File: config.mk
export PLATFORM = ihp-sg13g2
export DESIGN_NAME = alu_pipe
export DESIGN_NICKNAME = d
export VERILOG_FILES = /design/src/rtl/alu_pkg.sv /design/src/rtl/alu_mul_iter.sv /design/src/rtl/alu_pipe.sv
export SDC_FILE = /design/constraint.sdc
export NUM_CORES = 1
export LEC_CHECK = 0
export CORE_ASPECT_RATIO = 0.6
export CORE_MARGIN = 20
export CORE_UTILIZATION = 55
export CTS_CLUSTER_SIZE = 5
export DETAILED_ROUTE_END_ITERATION = 6
export DONT_BUFFER_PORTS = 1
export PLACE_DENSITY = 0.7
export SYNTH_ARGS = -nofsm -noshare
export SYNTH_HDL_FRONTEND = slang
export SYNTH_SLANG_ARGS = --single-unit
File: constraint.sdc
create_clock -name clk -period 3.27 [get_ports clk]
set_clock_uncertainty 0.1 [all_clocks]
set_input_delay 0.1635 -clock clk [delete_from_list [all_inputs] [get_ports clk]]
set_output_delay 0.1635 -clock clk [all_outputs]
set_load 0.01 [all_outputs]
File: src/rtl/alu_pkg.sv
// Shared types and constants for the pipelined ALU (alu_pipe and alu_mul_iter).
package alu_pkg;

    localparam int FLAG_W = 4;

    typedef enum logic [3:0] {
        OP_ADD = 4'b0000,
        OP_SUB = 4'b0001,
        OP_SHL = 4'b0010,
        OP_SHR = 4'b0011,
        OP_AND = 4'b0100,
        OP_OR  = 4'b0101,
        OP_XOR = 4'b0110,
        OP_CMP = 4'b0111,
        OP_MUL = 4'b1001
    } alu_op_e;

    typedef struct packed {
        logic z;
        logic n;
        logic c;
        logic v;
    } alu_flags_t;

    typedef enum logic [1:0] {
        ST_IDLE,
        ST_BUSY,
        ST_DONE
    } alu_state_e;

endpackage

File: src/rtl/alu_mul_iter.sv
// Iterative unsigned shift-add multiplier: one partial product per cycle, WIDTH steps in total.
// The first step is taken on the start edge, so o_done marks the cycle of the final step.
module alu_mul_iter #(
    parameter int WIDTH = 16
) (
    input  logic                 clk,
    input  logic                 rst,
    input  logic                 i_start,
    input  logic [WIDTH-1:0]     i_a,
    input  logic [WIDTH-1:0]     i_b,
    output logic                 o_busy,
    output logic                 o_done,
    output logic [2*WIDTH-1:0]   o_product
);
    localparam int CNT_W = $clog2(WIDTH + 1);

    logic [2*WIDTH-1:0] r_acc;
    logic [2*WIDTH-1:0] r_mcand;
    logic [WIDTH-1:0]   r_mplr;
    logic [CNT_W-1:0]   r_cnt;
    logic               r_busy;
    logic               w_last;

    assign w_last    = r_busy && (r_cnt == CNT_W'(WIDTH - 1));
    assign o_busy    = r_busy;
    assign o_done    = w_last;
    assign o_product = r_acc;

    always_ff @(posedge clk or posedge rst) begin
        if (rst) begin
            r_acc   <= '0;
            r_mcand <= '0;
            r_mplr  <= '0;
            r_cnt   <= '0;
            r_busy  <= 1'b0;
        end else if (i_start) begin
            r_acc   <= i_b[0] ? {{WIDTH{1'b0}}, i_a} : '0;
            r_mcand <= {{(WIDTH-1){1'b0}}, i_a, 1'b0};
            r_mplr  <= i_b >> 1;
            r_cnt   <= CNT_W'(1);
            r_busy  <= 1'b1;
        end else if (r_busy) begin
            if (r_mplr[0]) begin
                r_acc <= r_acc + r_mcand;
            end
            r_mcand <= r_mcand << 1;
            r_mplr  <= r_mplr >> 1;
            r_cnt   <= r_cnt + CNT_W'(1);
            if (w_last) begin
                r_busy <= 1'b0;
            end
        end
    end

endmodule

File: src/rtl/alu_pipe.sv
// alu_pipe: registered ALU with valid/ready handshake and {Z,N,C,V} flags.
// Define ALU_MUL_EN to build the iterative multiplier (opcode 1001) and its IDLE/BUSY/DONE FSM.
module alu_pipe
    import alu_pkg::*;
#(
    parameter int WIDTH = 16,
    parameter int SEL_W = 4
) (
    input  logic              clk,
    input  logic              rst,
    input  logic              in_valid,
    output logic              in_ready,
    input  logic [WIDTH-1:0]  in0,
    input  logic [WIDTH-1:0]  in1,
    input  logic [SEL_W-1:0]  select,
    output logic              out_valid,
    input  logic              out_ready,
    output logic [WIDTH-1:0]  out,
    output logic [FLAG_W-1:0] flags
);
    localparam logic [WIDTH-1:0] SH_LIM = WIDTH'(WIDTH);

    logic [WIDTH:0]   w_add;
    logic [WIDTH:0]   w_sub;
    logic [WIDTH-1:0] w_result;
    alu_flags_t       w_flags;
    logic             w_accept;
    logic             w_out_free;
    logic             w_load_alu;
    logic             w_load_mul;
    logic             w_is_mul;

    logic [WIDTH-1:0] r_out;
    alu_flags_t       r_flags;
    logic             r_out_valid;

    assign w_add = {1'b0, in0} + {1'b0, in1};
    assign w_sub = {1'b0, in0} - {1'b0, in1};

    always_comb begin
        w_result = in1;
        w_flags  = '0;
        case (select)
            OP_ADD: begin
                w_result  = w_add[WIDTH-1:0];
                w_flags.c = w_add[WIDTH];
                w_flags.v = (in0[WIDTH-1] == in1[WIDTH-1]) && (w_add[WIDTH-1] != in0[WIDTH-1]);
            end
            OP_SUB, OP_CMP: begin
                // The extra top bit of the widened difference is the borrow.
                w_result  = w_sub[WIDTH-1:0];
                w_flags.c = w_sub[WIDTH];
                w_flags.v = (in0[WIDTH-1] != in1[WIDTH-1]) && (w_sub[WIDTH-1] != in0[WIDTH-1]);
            end
            OP_SHL:  w_result = (in1 >= SH_LIM) ? '0 : (in0 << in1);
            OP_SHR:  w_result = (in1 >= SH_LIM) ? '0 : (in0 >> in1);
            OP_AND:  w_result = in0 & in1;
            OP_OR:   w_result = in0 | in1;
            OP_XOR:  w_result = in0 ^ in1;
            default: w_result = in1;
        endcase
        w_flags.z = (w_result == '0);
        w_flags.n = w_result[WIDTH-1];
    end

    assign w_out_free = !r_out_valid || out_ready;
    assign w_accept   = in_valid && in_ready;
    assign w_load_alu = w_accept && !w_is_mul;

`ifdef ALU_MUL_EN
    alu_state_e         r_state;
    logic               w_mul_start;
    logic               w_mul_busy;
    logic               w_mul_done;
    logic [2*WIDTH-1:0] w_product;
    alu_flags_t         w_mul_flags;

    assign w_is_mul    = (select == SEL_W'(OP_MUL));
    assign w_mul_start = w_accept && w_is_mul;
    assign in_ready    = (r_state == ST_IDLE) && !w_mul_busy && w_out_free;
    assign w_load_mul  = (r_state == ST_DONE) && w_out_free;

    always_comb begin
        w_mul_flags   = '0;
        w_mul_flags.z = (w_product[WIDTH-1:0] == '0);
        w_mul_flags.n = w_product[WIDTH-1];
        w_mul_flags.c = (w_product[2*WIDTH-1:WIDTH] != '0);
    end

    alu_mul_iter #(
        .WIDTH(WIDTH)
    ) u_mul (
        .clk       (clk),
        .rst       (rst),
        .i_start   (w_mul_start),
        .i_a       (in0),
        .i_b       (in1),
        .o_busy    (w_mul_busy),
        .o_done    (w_mul_done),
        .o_product (w_product)
    );
`else
    assign w_is_mul   = 1'b0;
    assign in_ready   = w_out_free;
    assign w_load_mul = 1'b0;
`endif

    always_ff @(posedge clk or posedge rst) begin
        if (rst) begin
`ifdef ALU_MUL_EN
            r_state     <= ST_IDLE;
`endif
            r_out       <= '0;
            r_flags     <= '0;
            r_out_valid <= 1'b0;
        end else begin
`ifdef ALU_MUL_EN
            case (r_state)
                ST_IDLE: if (w_mul_start) r_state <= ST_BUSY;
                ST_BUSY: if (w_mul_done)  r_state <= ST_DONE;
                ST_DONE: if (w_out_free)  r_state <= ST_IDLE;
                default: r_state <= ST_IDLE;
            endcase
            if (w_load_mul) begin
                r_out       <= w_product[WIDTH-1:0];
                r_flags     <= w_mul_flags;
                r_out_valid <= 1'b1;
            end else
`endif
            // A new result may replace one being drained in the same cycle.
            if (w_load_alu) begin
                r_out       <= w_result;
                r_flags     <= w_flags;
                r_out_valid <= 1'b1;
            end else if (out_ready) begin
                r_out_valid <= 1'b0;
            end
        end
    end

    assign out       = r_out;
    assign flags     = r_flags;
    assign out_valid = r_out_valid;

endmodule

-- Word-level counts from Yosys, hierarchy flattened
Cells that the tools add are included.
- output and inout port bits: 22
- bits of input ports: 40
- register bits after elaboration: 21
- logic and storage cells: 40
- $lt $le $gt $ge: 1
- reductions and logical operators: 9
- multiplexer cells: 6
- shift operators: 2
- eq/ne operators: 11
- $add $sub $neg: 2
- bitwise gates (word level): 3
- operators with widths (operator ; count):
    16-bit case mux with 7 select lines ; 1
    16-bit 2-to-1 mux ; 2
    16-bit by 16-bit adder with 17-bit output ; 1
    16-bit by 16-bit subtractor with 17-bit output ; 1
    16-bit AND ; 1
    4-bit by 3-bit == test with 1-bit output (second input constant) ; 4
    16-bit by 5-bit greater-or-equal comparator with 1-bit output (second input constant) ; 1
    16-bit logical NOT ; 1
    16-bit bitwise OR ; 1
    16-bit by 16-bit left shift with 16-bit output ; 1
    16-bit by 16-bit right shift with 16-bit output ; 1
    16-bit XOR ; 1
    4-bit by 2-bit == test with 1-bit output (second input constant) ; 2
    4-bit by 1-bit == test with 1-bit output (second input constant) ; 1
    4-bit logical NOT ; 1
    2-bit case mux with 2 select lines ; 1
    1-bit logical AND ; 3
    1-bit != test ; 3
    1-bit 2-to-1 mux ; 2
    2-bit nonzero test ; 1
    2-bit OR reduction ; 1
    1-bit == test ; 1
    1-bit logical NOT ; 1
    1-bit logical OR ; 1

-- Depth between registers and ports, before layout
Gate-level depths: netlist (run 1).
- depth after elaboration: 4
- gate-level depth with buffers: 17
- depth with buffers taken out: 12

-- Worst setup path after synthesis (run 1)
No wires, ideal clock.
- kind: input to register
- from: input port in1[1]
- to: register r_flags, in the netlist flags[3]
- data arrival time: 1.845 ns
- stages on the path: 12
- buffers on the path: 3
- setup time: 0.128 ns
- required time: 3.042 ns
- path slack: 1.196 ns
- path through: buf_2 buf_1 buf_1 mux2_1 mux2_1 a22oi_1 nand4_1 nor4_1 and3_1 and4_1 nand3b_1 o21ai_1
- word-level cells in the longest chain between the ends: 4
- elaborated cells between the ends (all ways): 12
- those cells by class: add/sub: 2; order compare: 1; shift: 2; mux: 3; bitwise: 3; reduce/logical: 1
- ends and longest elaborated chain (what ; RTL line ; source):
    start: declaration ; alu_pipe.sv:14 ; input logic [WIDTH-1:0] in1,
    16-bit by 5-bit greater-or-equal comparator with 1-bit output (tied with other cells) ; alu_pipe.sv:55, alu_pipe.sv:56 ;
    16-bit 2-to-1 mux, on equally long branches ; alu_pipe.sv:56, alu_pipe.sv:55 ;
    16-bit case mux with 7 select lines * ; alu_pipe.sv:43 ; case (select)
    16-bit logical NOT * ; alu_pipe.sv:62 ; w_flags.z = (w_result == '0);
    end signal: assignment ; alu_pipe.sv:133 ; r_flags <= w_flags;
    end: declaration ; alu_pipe.sv:34 ; alu_flags_t r_flags;
Mark *: on every way between the ends. The rest lies on a longest branch, timed or not.
A chain may end at the register's enable or synchronous reset.

-- Final worst setup path (run 1)
- from: input port in1[0]
- to: register r_flags, in the netlist flags[3]
The elaborated chain is that of the path after synthesis.

==> impl_results.md, run 1 <==
- Status: completed
- Setup TNS: 0 ns
- VDD IR-drop max: 0.00197 V
- Pwr dens: roughly 110 nW/um^2
- Synth top area share: a little over a tenth
- Worst setup margin: around 0.83 ns
- Startpoint types: input port
- Largest net degree at the start of global routing: 47
- Multi-input logic area: roughly 7200 sq um
- Max_cap viols: 0
- Worst-path maximum fanout: 46
- Initial DRC Count: approximately 560
- DRT Metal2 WL: 10400 um
- Core area: 15800 sq um
- Final worst-path cycle share: 74.7%
- Die W: 208 um
- Initial core utilization: around three fifths
- Reg area: between 900 and 1000 sq um
- Total Wirelength: 25800 um
- Final cell count without fillers: ~750
- First-pass GRT wire length: roughly 40000 um
- Final Setup Violations: 0
- CTS buffer count: 5
- Synth top area cells: o21ai_1, dfrbpq_1, mux4_1
- Share of cells above drive strength 1: roughly 1.7%
- Final hold viol count: 0
- Most common cell in the netlist: o21ai_1
- Gr busiest metal: Metal2
- Relative slew slack: slightly below 80%
- CTS clk-pin slew, worst paths: approximately 0.020 ns
- CTS tree: built
- WP buf/inv: 0
- Ys flop type: dfrbpq_1
- Clock tree sinks: 20
- CTS root buf: buf_8
- Worst-margin pin slew: between 0.5 and 0.6 ns
- Gr usage total: between 10% and 20%
- Metal4 Usage GRT: 0.431%
- Seq/Total Area, Yosys: 10.6%
- Critical path's slowest cell: nor4_1
- Max incr delay on CP: around 0.45 ns
- IO Pins: between 60 and 70
- Hold_buf cts: 0
- H-Tree Level Count: 2
- Vias in the first global route: roughly 5700
- Unrepaired setup endpoints after global routing: no
- DR pass1 iterations: 4
- Metal4 WL: roughly 1800 um
- Fmax: just over 400 MHz
- Util after Layout: 55.4%
- Synth Net Count: between 800 and 900
- WL per Instance: 34.7 um
- Worst EP required: roughly 3.2 ns
- Routed vias: 6074
- Clock Path Buffers: 2
- Max-fanout violation count: 0
- Total gr overflow: 0
- Via density: just over 8
- Cell Area, Synth: between 9000 and 10000 sq um
- # port buffers: 0
- Routed length on Metal3: ~13000 um
- RePlAce Congestion: ~0.6
- Diodes inserted: 0
- Final Net Count: around 800
- Tap cells: 0
- Worst path cell trace: a21o_1, a221oi_1, nor4_2, a21oi_1, or3_1, nand3_1, a21oi_1, nor4_1, and3_1, and4_1, nand3b_1, o21ai_1
- Post-cts resize count: 0
- Postcts setup bufs: 0
- Syn-to-layout area delta: -5.54%
- GRT Metal3 Usage: 21.4%
- GRT Metal2 Usage: 23.7%
- Crit path DAT: between 2 and 2.5 ns
- Crit path kind: input port to flop
- Dpl ws: approximately 0.71 ns
- Critical path's top delay family: simple AND/OR/NAND/NOR gates
- Post-synth top cells: o21ai_1, nand2_1, buf_1, nor2_1, mux2_1
- Worst-skew pair later-pin latency: about 0.13 ns
- CP endpoint kind: flop
- Initial antenna violation count: 0
- Die Ht: approximately 140 um
- Most frequent CP cell: a21oi_1
- ANT nets after route: 0
- Rows: 25
- FILL cells: 942
- Min cycle time layout: between 2 and 2.5 ns
- Placed Cells: 740
- DRC violations left: 0
- Hold Path Class: input port to flop
- Slew Limit Fails: 0
- Syn_area_per_cell: roughly 12 sq um
- DP HPWL: 20400 um
- Yosys warns: 1
- Leakage power: 0.473 uW
- Count of state elements after synthesis: 20
- Unique masters post-synth: 36
- Die area: between 20000 and 30000 sq um
- Cells after Synth: roughly 800
- Cell taking the most area after synthesis: o21ai_1
## metrics by stage
step,power (uW),instance area [sq um],hold WS (ns)
final,975,8750,0.0228
after global routing,1020,8750,0.0218
after CTS,966,8750,0.0205
after detailed placement,798,8630,0.165
after global placement,788,8630,0.162
after floorplan,770,9260,0.160
## power breakdown
group          internal [uW]  total [uW]  switching [uW]
Clock                    112         167            53.9
Combinational            173         400             227
Sequential               380         408            28.1
Total                    665         975             309
## cells by family (layout without fill, tap and decap cells)
logic type | count (synthesis) | count (layout) | synth area share (%)
and+or+nand+nor | 342 | 342 | 33.0
xor gates and xnor gates | 19 | 19 | 2.98
buffers and inverters | 132 | 73 | 11.5
muxes | 57 | 57 | 15.7
DFF | 20 | 20 | 10.6
AOI/OAI and AO/OA | 234 | 234 | 26.3
## cell usage in the layout, fill, tap and decap left out, drive strengths merged, types with 26 or more instances in the layout
master and count:
inv 36, nand3 33, o21ai 112, a22oi 35, nand2 91, mux2 36
a21oi 35, nor3 26, nor2 62, buf 37, a221oi 33
## final timing paths
kind                                             from                     to  slack [ns]  cells past startpoint
worst max-delay path                           in1[0]   flags[3]$_DFFE_PP0P_        0.83                     12
max in group asynchronous                         rst     out[1]$_DFFE_PP0P_        2.60                      2
worst min-delay path                         in_valid  out_valid$_DFFE_PP0P_        0.02                      1
worst min register to register    out[14]$_DFFE_PP0P_    out[14]$_DFFE_PP0P_        0.22                      2
worst max register to register  out_valid$_DFFE_PP0P_   flags[3]$_DFFE_PP0P_        1.41                     11
min in group asynchronous                         rst    out[11]$_DFFE_PP0P_        0.19                      1
## per-layer routing
layer | up-vias | share of wire, %
Metal1 | 2820 | -
Metal2 | 2804 | 40
Metal3 | 399 | 51
Metal4 | 51 | 7.0
Metal5 | - | 2.0
## sequential cells by signal, summed over array words and instances, names as in the netlist
name       cells
flags          3
out           16
out_valid      1
## layout make-up
class | count | area share [%]
clock buffer | 5 | 1.35
inverter | 36 | 2.26
multi-input combinational | 652 | 82.5
sequential | 20 | 11.2
timing repair buffer | 32 | 2.65
Note: power is estimated with default switching activity, not from simulation.
==> run 2: changes to the inputs <==
--- a/config.mk
+++ b/config.mk
@@ -5,6 +5,7 @@
 export SDC_FILE = /design/constraint.sdc
 export NUM_CORES = 1
 export LEC_CHECK = 0
+export ABC_AREA = 1
 export CORE_ASPECT_RATIO = 0.6
 export CORE_MARGIN = 20
 export CORE_UTILIZATION = 55
==> constraint.sdc (replaced) <==
create_clock -name clk -period 2.4 [get_ports clk]
set_clock_uncertainty 0.1 [all_clocks]
set_input_delay 0.12 -clock clk [delete_from_list [all_inputs] [get_ports clk]]
set_output_delay 0.12 -clock clk [all_outputs]
set_load 0.01 [all_outputs]
==> impl_results.md, run 2 <==
- Status: completed
- WL per Instance: 26.4 um (-24%)
- Gr usage total: 11.2% (-0.22 points)
- RePlAce Congestion: 0.538 (-10%)
- Crit path kind: input port to flop
- CTS buffer count: 5 (unchanged)
- Commonest non-fill, non-tap cell in the layout: nand2_1
- DR pass1 iterations: 5 (+1)
- ANT nets after route: 0 (unchanged)
- Clock Path Buffers: 2 (unchanged)
- Worst setup margin: 0.191 ns (-0.636 ns)
- Cell taking the most area after synthesis: nand2_1
- Hold_ws: 0.0661 ns (+0.0433 ns)
- Relative slew slack: 71.7% (-6.2 points)
- Diodes inserted: 0 (unchanged)
- Synth Net Count: 779 (-7.7%)
- Min cycle time layout: 2.21 ns
- Max reg flops: 16 (unchanged)
- Syn-to-layout area delta: 2.03%
- Largest net degree at the start of global routing: 39 (-17%)
- Ys flop type: dfrbpq_1
- Yosys warns: 1 (unchanged)
- VDD IR-drop max: 0.00200 V (+1.7%)
- Worst-path maximum fanout: 8 (-83%)
- H-Tree Level Count: 2 (unchanged)
- Hold_buf cts: 0 (unchanged)
- Die W: 187 um (-9.9%)
- Die area: 24000 sq um (-18%)
- Count of state elements after synthesis: 20 (unchanged)
- Vias in the first global route: 4900 (-14%)
- IO Pins: 62 (unchanged)
- Final Setup Violations: 0 (unchanged)
- CTS root buf: buf_8
- Clock tree sinks: 20 (unchanged)
- Cells after Synth: 739 (-8.1%)
- Leakage power: 0.332 uW (-30%)
- DP HPWL: 16700 um (-18%)
- Slew Limit Fails: 0 (unchanged)
- Cell Area, Synth: 7130 sq um (-23%)
- Worst EP required: 2.32 ns (-0.85 ns)
- Core area: 12200 sq um (-23%)
- Rows: 22 (-12%)
- Post-synth top cells: nand2_1, nand3_1, inv_1, nor2_1, a21oi_1
- Total gr overflow: 0 (unchanged)
- Die Ht: 128 um (-8.8%)
- Internal reg-to-reg setup slack: 0.65 ns (-0.76 ns)
- Seq/Total Area, Yosys: 13.7% (+3.2 points)
- Worst-margin pin slew: 0.708 ns (+0.156 ns)
- Max-fanout violation count: 0 (unchanged)
- Pwr dens: 157 nW/um^2 (+41%)
- Syn_area_per_cell: 9.65 sq um (-16%)
- Total Wirelength: 19900 um (-23%)
- Final worst-path cycle share: just over 90%
- Worst-skew pair later-pin latency: 0.14 ns (about the same)
- Final Net Count: 797 (+1.3%)
- Tap cells: 0 (unchanged)
- First-pass GRT wire length: 31100 um (-21%)
- Final cell count without fillers: 755 (+1.3%)
- Via density: 6.69 (-18%)
- Placed Cells: 742 (+0.27%)
- Hold Path Class: input port to flop
- DRC violations left: 0 (unchanged)
- CTS clk-pin slew, worst paths: 0.03 ns (about the same)
- Max_cap viols: 0 (unchanged)
- Share of cells above drive strength 1: 7.55% (+5.8 points)
- Unique masters post-synth: 31 (-14%)
- Initial core utilization: 58.6% (-0.091 points)
- Final hold viol count: 0 (unchanged)
- Startpoint types: input port
- Synth top area cells: nand2_1, nand3_1, dfrbpq_1
- Commonest non-fill, non-tap cells in the layout: nand2_1, nand3_1, inv_1
- # port buffers: 0 (unchanged)
- Most common cell in the netlist: nand2_1
- Routed vias: 5054 (-17%)
- Synth top area share: 17.4% (+6.4 points)
- Initial antenna violation count: 0 (unchanged)
- Crit path DAT: 2.13 ns (-0.22 ns)
- Fmax: 453 MHz
- Dpl ws: 0.0258 ns (-0.686 ns)
- Initial DRC Count: 357 (-36%)
- CTS tree: built
- CP endpoint kind: flop
==> run 2: changes by cell type after synthesis, moves of 20 or more <==
cell / delta
a22oi_1: -21
nand2_2: +33
o21ai_1: -76
inv_1: +42
nand3_1: +102
mux2_1: -26
buf_1: -46
a221oi_1: -20
nand2_1: +81
mux4_1: -21
==> run 2: timing repair <==
| action | CTS | global route |
|---|---|---|
| endpoints found under the setup margin | 0 | 2 |
| resized for setup | 0 | 5 |
| setup buffers | 0 | 8 |
==> run 2: worst max-delay path, stage by stage <==
cell and delay [ns]:
inv_1 0.05, nand4_1 0.07, nor2_2 0.05, buf_8 0.09, buf_1 0.12, nand3_1 0.09, nand3_1 0.14, o21ai_1 0.10
nand2_1 0.10, nand3_1 0.05, nand3_1 0.13, nand2_1 0.08, nand2_1 0.09, nor2_1 0.08, nand2_1 0.06, nor2_1 0.06
nor2b_1 0.11, nand2_1 0.06, nor2_1 0.06, nand2_1 0.06, nor2_1 0.06, nor2b_1 0.10, nor2b_1 0.11, nand3_1 0.08
nand2_1 0.04
==> run 2: through the flow <==
step	area [sq um]	setup TNS [ns]	utilization, %	power, uW
global placement	7090	0	58.2	890
global route	7280	-0.0202	59.8	1200
CTS	7200	0	59.2	1140
finish	7280	0	59.8	1140
detailed placement	7090	0	58.2	894
floorplan	7130	0	-	834
==> run 2: cell families after synthesis <==
kind of cell | count (synthesis) | share of synthesized area [%]
buffers and inverters | 118 | 11.4
AOI/OAI and AO/OA | 113 | 15.9
xor gates and xnor gates | 6 | 1.22
and+or+nand+nor | 472 | 55.2
DFF | 20 | 13.7
muxes | 10 | 2.54
==> run 2: layer usage <==
| layer | vias to the layer above | global-route usage [%] | routed length, um |
|---|---|---|---|
| Metal1 | 2502 | - | - |
| Metal2 | 2285 | 23.0 | 8310 |
| Metal3 | 253 | 21.4 | 10300 |
| Metal4 | 14 | 0.403 | 1130 |
| Metal5 | - | 0 | 126 |
==> run 2: path summary, 6_finish.rpt <==
kind | start | end | depth (start not counted)
max in group asynchronous | rst | out[12]$_DFFE_PP0P_ | 3
worst max-delay path | in1[8] | flags[3]$_DFFE_PP0P_ | 25
worst min register to register | flags[3]$_DFFE_PP0P_ | flags[3]$_DFFE_PP0P_ | 2
worst max register to register | out_valid$_DFFE_PP0P_ | flags[3]$_DFFE_PP0P_ | 16
min in group asynchronous | rst | out[3]$_DFFE_PP0P_ | 1
worst min-delay path | in_valid | out_valid$_DFFE_PP0P_ | 2
==> run 2: final cells by class <==
cell class | count | area (sq um)
multi-input cells | 601 | 5360
fillers | 747 | 4900
flip-flops and latches | 20 | 980
inverters | 82 | 459
repair buffers | 47 | 365
clock buffers | 5 | 118
==> run 2: report_power, final <==
group / internal (uW) / total (uW) / switching, uW
logic: 129 / 343 / 213
registers: 522 / 562 / 39.7
clock network: 153 / 237 / 83.3
==> run 3: changes to the inputs <==
--- a/config.mk
+++ b/config.mk
@@ -8,11 +8,10 @@
 export ABC_AREA = 1
 export CORE_ASPECT_RATIO = 0.6
 export CORE_MARGIN = 20
-export CORE_UTILIZATION = 55
+export CORE_UTILIZATION = 30
 export CTS_CLUSTER_SIZE = 5
 export DETAILED_ROUTE_END_ITERATION = 6
 export DONT_BUFFER_PORTS = 1
-export PLACE_DENSITY = 0.7
 export SYNTH_ARGS = -nofsm -noshare
 export SYNTH_HDL_FRONTEND = slang
 export SYNTH_SLANG_ARGS = --single-unit
==> impl_results.md, run 3 (synthesized netlist as in run 2, its figures left out) <==
- Fmax: 458 MHz (+1.2%)
- Final Instance Area: 7280 sq um (about the same)
- Commonest non-fill, non-tap cells in the layout: nand2_1, nand3_1, inv_1
- Crit path kind: input port to flop
- Util after Layout: 32.3% (-27 points)
- Max reg flops: 16 (unchanged)
- # port buffers: 0 (unchanged)
- Startpoint types: input port
- Final Setup Violations: 0 (unchanged)
- Routed vias: 4956 (-1.9%)
- IO Pins: 62 (unchanged)
- Initial DRC Count: 246 (-31%)
- Worst-path maximum fanout: 8 (unchanged)
- Slew Limit Fails: 0 (unchanged)
- FILL cells: 1600 (+110%)
- Total Wirelength: 21300 um (+6.8%)
- Max incr delay on CP: 0.12 ns (-0.02 ns)
- Hold Path Class: input port to flop
- DRC violations left: 0 (unchanged)
- Share of cells above drive strength 1: 7.26% (-0.29 points)
- DR pass1 iterations: 5 (unchanged)
- Total gr overflow: 0 (unchanged)
- Clock Path Buffers: 2 (unchanged)
- Reg area: 980 sq um (unchanged)
- CTS root buf: buf_8
- Leakage power: 0.968 uW (+190%)
- CTS tree: built
- Initial antenna violation count: 0 (unchanged)
- Multi-input logic area: 5350 sq um (about the same)
- Final worst-path cycle share: 90.9% (-1.1 points)
- Dpl ws: 0.0908 ns (+0.0651 ns)
- Relative slew slack: 67.1% (-4.7 points)
- DP HPWL: 18200 um (+9.2%)
- Gr usage total: 7.08% (-4.1 points)
- Min cycle time layout: 2.18 ns (-0.0266 ns)
- Placed instance area: 7140 sq um (+0.72%)
- Die area: 38100 sq um (+59%)
- Unrepaired setup endpoints after global routing: no
- Pwr dens: 157 nW/um^2 (+0.23%)
- Commonest non-fill, non-tap cell in the layout: nand2_1
- H-Tree Level Count: 2 (unchanged)
- Die W: 239 um (+28%)
- Core area: 22500 sq um (+85%)
- Initial core utilization: 31.7% (-27 points)
- Largest net degree at the start of global routing: 39 (unchanged)
- Final cell count without fillers: 758 (+0.40%)
- Worst-skew pair later-pin latency: 0.14 ns (about the same)
- Final hold viol count: 0 (unchanged)
- Placed Cells: 751 (+1.2%)
- Status: completed
- Diodes inserted: 0 (unchanged)
- Worst EP required: 2.33 ns (about the same)
- Tap cells: 0 (unchanged)
- Critical path's slowest cell: nor2b_2
- CP endpoint kind: flop
- CTS clk-pin slew, worst paths: 0.03 ns (about the same)
- CTS buffer count: 5 (unchanged)
- Max_cap viols: 0 (unchanged)
- Via density: 6.54 (-2.3%)
- Worst-margin pin slew: 0.826 ns (+0.117 ns)
- RePlAce Congestion: 0.571 (+6.2%)
- Max-fanout violation count: 0 (unchanged)
- Most frequent CP cell: nand2_1
- VDD IR-drop max: 0.00320 V (+60%)
- First-pass GRT wire length: 31800 um (+2.2%)
- WL per Instance: 28.1 um (+6.4%)
- Final Net Count: 800 (+0.38%)
- ANT nets after route: 0 (unchanged)
- Syn-to-layout area delta: 2.06% (about the same)
- Rows: 30 (+36%)
- Clock tree sinks: 20 (unchanged)
- Setup TNS: 0 ns (unchanged)
- Die Ht: 159 um (+24%)
- Crit path DAT: 2.11 ns (-0.02 ns)
- Vias in the first global route: 4947 (+0.96%)
- Worst setup margin: 0.217 ns (+0.0266 ns)
run 3: cell types whose count changed in the layout (fill, tap and decap cells not counted), sizes merged:
cell / before / now
buf: 52 / 55
run 3: layout make-up:
class	count	area share [%]
Clock buffer	5	1.62
Timing Repair Buffer	50	5.08
Multi-Input combinational cell	601	73.5
Inverter	82	6.30
Sequential cell	20	13.5
run 3: worst paths after layout:
path | slack (ns) | to | from | cells past startpoint
setup / recovery | 0.22 | flags[3]$_DFFE_PP0P_ | in1[8] | 27
hold / removal | 0.06 | out_valid$_DFFE_PP0P_ | in_valid | 2
setup reg to reg | 0.64 | flags[3]$_DFFE_PP0P_ | out_valid$_DFFE_PP0P_ | 16
hold reg to reg | 0.23 | flags[3]$_DFFE_PP0P_ | flags[3]$_DFFE_PP0P_ | 2
max in group asynchronous | 1.73 | out[12]$_DFFE_PP0P_ | rst | 2
min in group asynchronous | 0.18 | out[10]$_DFFE_PP0P_ | rst | 1
run 3: stage by stage:
stage / hold WS [ns] / total power, uW
after floorplan: 0.194 / 834
after global placement: 0.199 / 900
after detailed placement: 0.204 / 903
after CTS: 0.0469 / 1140
after global routing: 0.0613 / 1210
final: 0.0569 / 1140
run 3: routing by layer:
metal   wire length (um)  part of all wire (%)  track usage, %
Metal2              8530                    40            12.7
Metal3             11900                    56            14.9
Metal4               552                   2.6          0.0114
Metal5               336                   1.6           0.313
run 3: repair_timing:
| action | 4_1_cts | 5_1_grt |
|---|---|---|
| setup buffers | 0 | 2 |
| resized for setup | 0 | 3 |
| endpoints found under the setup margin | 0 | 3 |
| hold buffers | 0 | 0 |
run 3: power by group:
group	total (uW)	internal (uW)	switching [uW]
Sequential	568	522	45.3
Combinational	339	129	210
Clock	237	153	83.3
Total	1140	805	339
run 3: worst max-delay path, delay by kind of cell:
kind | cells | cell delay (ns)
simple gates | 23 | 1.63
buf+inv | 3 | 0.27
compound gates | 1 | 0.09
